### src/rtl/piso_serializer.sv
// Parallel-in/serial-out shifter with load handshake, bit counter and frame/done flags.
// Optional build macro PISO_PARITY_EN appends a parity bit after the data bits.
//
// state        | meaning
// ST_IDLE      | line at IDLE_LEVEL, waiting for a word
// ST_SHIFT     | data bit presented, advancing on each sh_ena
// ST_PARITY    | parity bit presented (PISO_PARITY_EN builds only)
module piso_serializer #(
    parameter int unsigned WIDTH      = 8,
    parameter bit          MSB_FIRST  = 1'b0,
    parameter bit          IDLE_LEVEL = 1'b0,
    parameter bit          PARITY_ODD = 1'b0
) (
    input  logic             clk,
    input  logic             clr_n,
    input  logic             load_valid,
    input  logic [WIDTH-1:0] data_in,
    output logic             load_ready,
    input  logic             sh_ena,
    output logic             data_out,
    output logic             frame,
    output logic             done
);

    localparam int unsigned   CW   = $clog2(WIDTH);
    localparam logic [CW-1:0] LAST = CW'(WIDTH - 1);

    if (WIDTH < 2 || WIDTH > 32 || PARITY_ODD > 1'b1) begin : g_bad_param
        $error("piso_serializer: WIDTH must be in 2..32");
    end

    typedef enum logic [1:0] {
        ST_IDLE   = 2'd0,
        ST_SHIFT  = 2'd1,
        ST_PARITY = 2'd2
    } state_t;

    state_t           r_state;
    state_t           w_state_nxt;
    logic [WIDTH-1:0] r_shreg;
    logic [WIDTH-1:0] w_shifted;
    logic [CW-1:0]    r_cnt;
    logic             r_done;
    logic             w_last_bit;
    logic             w_word_end;
    logic             w_accept;
    logic             w_out_bit;

    always_comb begin
        w_last_bit  = (r_state == ST_SHIFT) && sh_ena && (r_cnt == LAST);
`ifdef PISO_PARITY_EN
        w_word_end  = (r_state == ST_PARITY) && sh_ena;
`else
        w_word_end  = w_last_bit;
`endif
        load_ready  = (r_state == ST_IDLE) || w_word_end;
        w_accept    = load_valid && load_ready;
        w_state_nxt = r_state;
        case (r_state)
            ST_IDLE: begin
                if (w_accept) w_state_nxt = ST_SHIFT;
            end
            ST_SHIFT: begin
                if (w_last_bit) begin
`ifdef PISO_PARITY_EN
                    w_state_nxt = ST_PARITY;
`else
                    w_state_nxt = w_accept ? ST_SHIFT : ST_IDLE;
`endif
                end
            end
            ST_PARITY: begin
                if (sh_ena) w_state_nxt = w_accept ? ST_SHIFT : ST_IDLE;
            end
            default: w_state_nxt = ST_IDLE;
        endcase
    end

    // Vacated positions take IDLE_LEVEL so the line settles there once the word drains.
    always_comb begin
        if (MSB_FIRST) w_shifted = {r_shreg[WIDTH-2:0], IDLE_LEVEL};
        else           w_shifted = {IDLE_LEVEL, r_shreg[WIDTH-1:1]};
        w_out_bit = MSB_FIRST ? r_shreg[WIDTH-1] : r_shreg[0];
    end

    always_ff @(posedge clk or negedge clr_n) begin
        if (!clr_n) begin
            r_state <= ST_IDLE;
            r_shreg <= {WIDTH{IDLE_LEVEL}};
            r_cnt   <= '0;
            r_done  <= 1'b0;
        end else begin
            r_state <= w_state_nxt;
            r_done  <= w_word_end;
            if (w_accept) begin
                r_shreg <= data_in;
                r_cnt   <= '0;
            end else if ((r_state == ST_SHIFT) && sh_ena) begin
                r_shreg <= w_shifted;
                r_cnt   <= (r_cnt == LAST) ? '0 : r_cnt + CW'(1);
            end
        end
    end

`ifdef PISO_PARITY_EN
    logic r_parity;

    always_ff @(posedge clk or negedge clr_n) begin
        if (!clr_n)        r_parity <= 1'b0;
        else if (w_accept) r_parity <= (^data_in) ^ PARITY_ODD;
    end

    assign data_out = (r_state == ST_PARITY) ? r_parity : w_out_bit;
`else
    assign data_out = w_out_bit;
`endif

    assign frame = (r_state != ST_IDLE);
    assign done  = r_done;

endmodule

### config.mk
export PLATFORM = ihp-sg13g2
export DESIGN_NAME = piso_serializer
export DESIGN_NICKNAME = d
export VERILOG_FILES = /design/src/rtl/piso_serializer.sv
export SDC_FILE = /design/constraint.sdc
export NUM_CORES = 1
export LEC_CHECK = 0
export ABC_AREA = 1
export ABC_CLOCK_PERIOD_IN_PS = 800
export BUFFER_PORTS_ARGS = -buffer_cell sg13g2_buf_2
export CELL_PAD_IN_SITES_DETAIL_PLACEMENT = 0
export CELL_PAD_IN_SITES_GLOBAL_PLACEMENT = 1
export CORE_AREA = 17 17 80 83
export DETAILED_ROUTE_END_ITERATION = 10
export DIE_AREA = 0 0 97 100
export GPL_TIMING_DRIVEN = 0
export MAX_ROUTING_LAYER = Metal4
export PLACE_DENSITY = 0.73
export SYNTH_ARGS = -nofsm -noshare
export SYNTH_HDL_FRONTEND = slang
export SYNTH_SLANG_ARGS = --single-unit
### constraint.sdc
create_clock -name clk -period 0.8 [get_ports clk]
set_input_delay 0.16 -clock clk [delete_from_list [all_inputs] [get_ports clk]]
set_output_delay 0.16 -clock clk [all_outputs]
set_load 0.03 [all_outputs]
==> summary.txt <==
Route
  – Drt drc: 0
  – Routed WL per cell: 19.35 µm
  – Final Routed Wirelength: 2.206 mm
  – Vias per inst: 4.921
  – Vias: 561
  – Post-DRT Antenna Nets: 0
  – DR pass1 iterations: 4
  – First DRT Iteration DRCs: 32

Synthesis
  – Mapped Cells: 75
  – YS warnings: 1
  – Netlist Area Pre-Place: 1134 µm²
  – Count leader, synth: nand2_1
  – Synth cell types: 13
  – Synth top area cells: dfrbpq_1 (56%), nand2_1 (10%), nor2_1 (5.8%)
  – Synth cell count leaders: nand2_1 (16), dfrbpq_1 (13), inv_1 (10)
  – Ys flop type: dfrbpq_1
  – Post-synth top area share: 0.5616
  – Yosys top cell by area: dfrbpq_1
  – Syn avg cell area: 15.12 µm²
  – Post-synthesis sequential area ratio: 0.5616
  – Flops & latches, synth: 13
  – Syn_nets: 87

Global routing
  – Vias in the first global route: 640
  – GRT Total Usage: 0.04728
  – First-pass GRT wire length: 3.571 mm
  – GR Overflow Total: 0
  – Largest net degree at the start of global routing: 9
  – Initial antenna violation count: 0

Timing
  – Final hold slack: 0.1558 ns
  – Max-fanout violation count: 0
  – Final worst path period share: 1.122
  – Clock Skews: 0.005793 ns
  – Peak Freq: 1115 MHz
  – Minimum clock period: 0.8973 ns
  – Slew Limit Headroom: 0.9006
  – Finish-stage setup viols: 11
  – Final hold violation count: 0
  – Final max-slew violation count: 0
  – Unrepaired setup endpoints after global routing: yes
  – Slew @ Worst Pin: 0.2493 ns
  – Fin worst setup slack: -0.09725 ns

Critical path
  – Critical Path RT: 0.85 ns
  – CP startpoint kind: register
  – Critical path class: reg2reg
  – Worst EP arrival: 0.95 ns
  – CP Capture Type: register
  – Crit path max fanout: 8
  – Worst flop-to-flop path startpoint: r_state[0]
  – CP startpoint: r_state[0]

Flow run
  – Max Cap Viol: 0

Placed design
  – Routability cong.: 0.6613
  – I/O Buffers: 15
  – Dpl hpwl: 1.543 mm

Pwr
  – Switching share of power: 0.2648
  – PwrDens: 1490 nW/µm²
  – Internal power: 1687 µW
  – Peak supply drop: 8.830 mV
  – P_leak: 0.1466 µW
  – Clock power share: 0.092
  – Comb pwr share: 0.325
  – Seq pwr share: 0.582
  – Psw: 607.7 µW

Clocking
  – Cts bufs inserted: 3
  – TritonCTS clock tree: done
  – Worst-path clk slew: 0.08 ns
  – # hold bufs at CTS: 0
  – CTS Sinks: 13
  – CTS root buffer: buf_2
  – Worst-Skew Late Latency: 0.17 ns
  – Clk buf depth: 2
  – H-tree depth: 1

Outcome
  – Violated checks: negative setup slack
  – Status: finished, violations left

Finish
  – Final nets: 127
  – Fillers: 248
  – Layout area overhead: 35.84%
  – Share of cells above drive strength 1: 0.3684
  – N_diodes: 0
  – Final core occ: 0.4082

Die
  – Well tap count: 0
  – Die area: 9700 µm²
  – Die width: 97 µm
  – Die height: 100 µm
  – Initial core utilization: 0.3005
  – Core area: 3774 µm²
  – Cell Rows: 16
  – Ports: 16

Hold path
  – HP Class: in2reg
  – Hold path startpoint: data_in[7]
[cell usage in the layout (no fill, tap or decap)]
cell type and count:
buf_2 18, buf_1 17, nand2_1 12, inv_1 11, dfrbpq_1 10, nand2_2 9
nand3_1 7, nor2_2 5, o21ai_1 4, nor2_1 4, nand2b_1 3, buf_8 3
dfrbpq_2 3, inv_2 2, a21oi_1 2, nor2b_2 1, a21oi_2 1, xnor2_1 1
a22oi_1 1
[kinds of logic (layout without fill, tap and decap cells)]
group | Yosys count | in the layout | share of synthesized area
AO/OA/AOI/OAI | 8 | 8 | 0.06557
buffers and inverters | 12 | 51 | 0.06080
AND/OR/NAND/NOR | 41 | 41 | 0.2992
XOR/XNOR | 1 | 1 | 0.01280
flip-flops | 13 | 13 | 0.5616
[flip-flops by register name, indices dropped and copies added (netlist names)]
| signal | flops |
|---|---|
| r_cnt | 3 |
| done | 1 |
| r_shreg | 8 |
| r_state | 1 |
[worst paths after layout]
path | endpoint | slack (ns) | cells past startpoint
setup / recovery | r_shreg[4] | -0.1 | 9
hold / removal | r_shreg[7] | 0.16 | 3
setup reg to reg | r_shreg[4] | -0.1 | 9
hold reg to reg | r_cnt[2] | 0.29 | 2
max in group asynchronous | r_shreg[0] | 0.35 | 2
min in group asynchronous | r_shreg[7] | 0.33 | 2
[timing repair]
item	CTS	global route
cloned	0	0
setup buffers	11	6
endpoints found under the setup margin	12	12
pin swaps	6	5
resized for setup	15	5
[per-layer routing]
layer   GRT usage  wire [µm]  vias up
Metal4          0         22        0
Metal3    0.05963       1065       13
Metal5          -          0        -
Metal2    0.07725       1117      225
Metal1          -          -      323
[layout make-up]
type / instances / area, µm² / share of cell area
sequential: 13 / 642.3 / 0.4170
multi-input combinational: 50 / 466.3 / 0.3027
timing repair buffer: 35 / 330.2 / 0.2144
inverter: 12 / 68.95 / 0.04476
clock buffer: 3 / 27.22 / 0.01767
clock inverter: 1 / 5.443 / 0.003534
[critical path, cell delays in order (launching register included)]
cell and delay (ns):
dfrbpq_2 0.22, nand2_2 0.06, inv_2 0.04, nand2_2 0.06, nand2_2 0.07, nand2_2 0.07
buf_8 0.09, nand2_2 0.07, nor2_2 0.04, nor2_1 0.05
[stage by stage]
step / TNS [ns] / setup slack, ns / instance area (µm²) / total power (µW) / std cells
finish: -0.7443 / -0.09725 / 1540 / 2295 / 114
CTS: -0.6281 / -0.07942 / 1479 / 2245 / 108
global placement: -1.284 / -0.1524 / 1276 / 1869 / 90
floorplan: -1.046 / -0.1256 / 1139 / 1721 / 75
detailed placement: -2.228 / -0.2409 / 1305 / 1892 / 94
global route: -1.568 / -0.1640 / 1540 / 2431 / 114
[power groups by stage]
stage / logic [µW] / registers [µW] / clock network [µW]
after detailed placement: 553 / 1340 / 0
after global placement: 534 / 1330 / 0
after global routing: 830 / 1350 / 247
final: 747 / 1340 / 212
after floorplan: 357 / 1360 / 0
after CTS: 699 / 1330 / 220
Power figures use the tool's default switching activity.
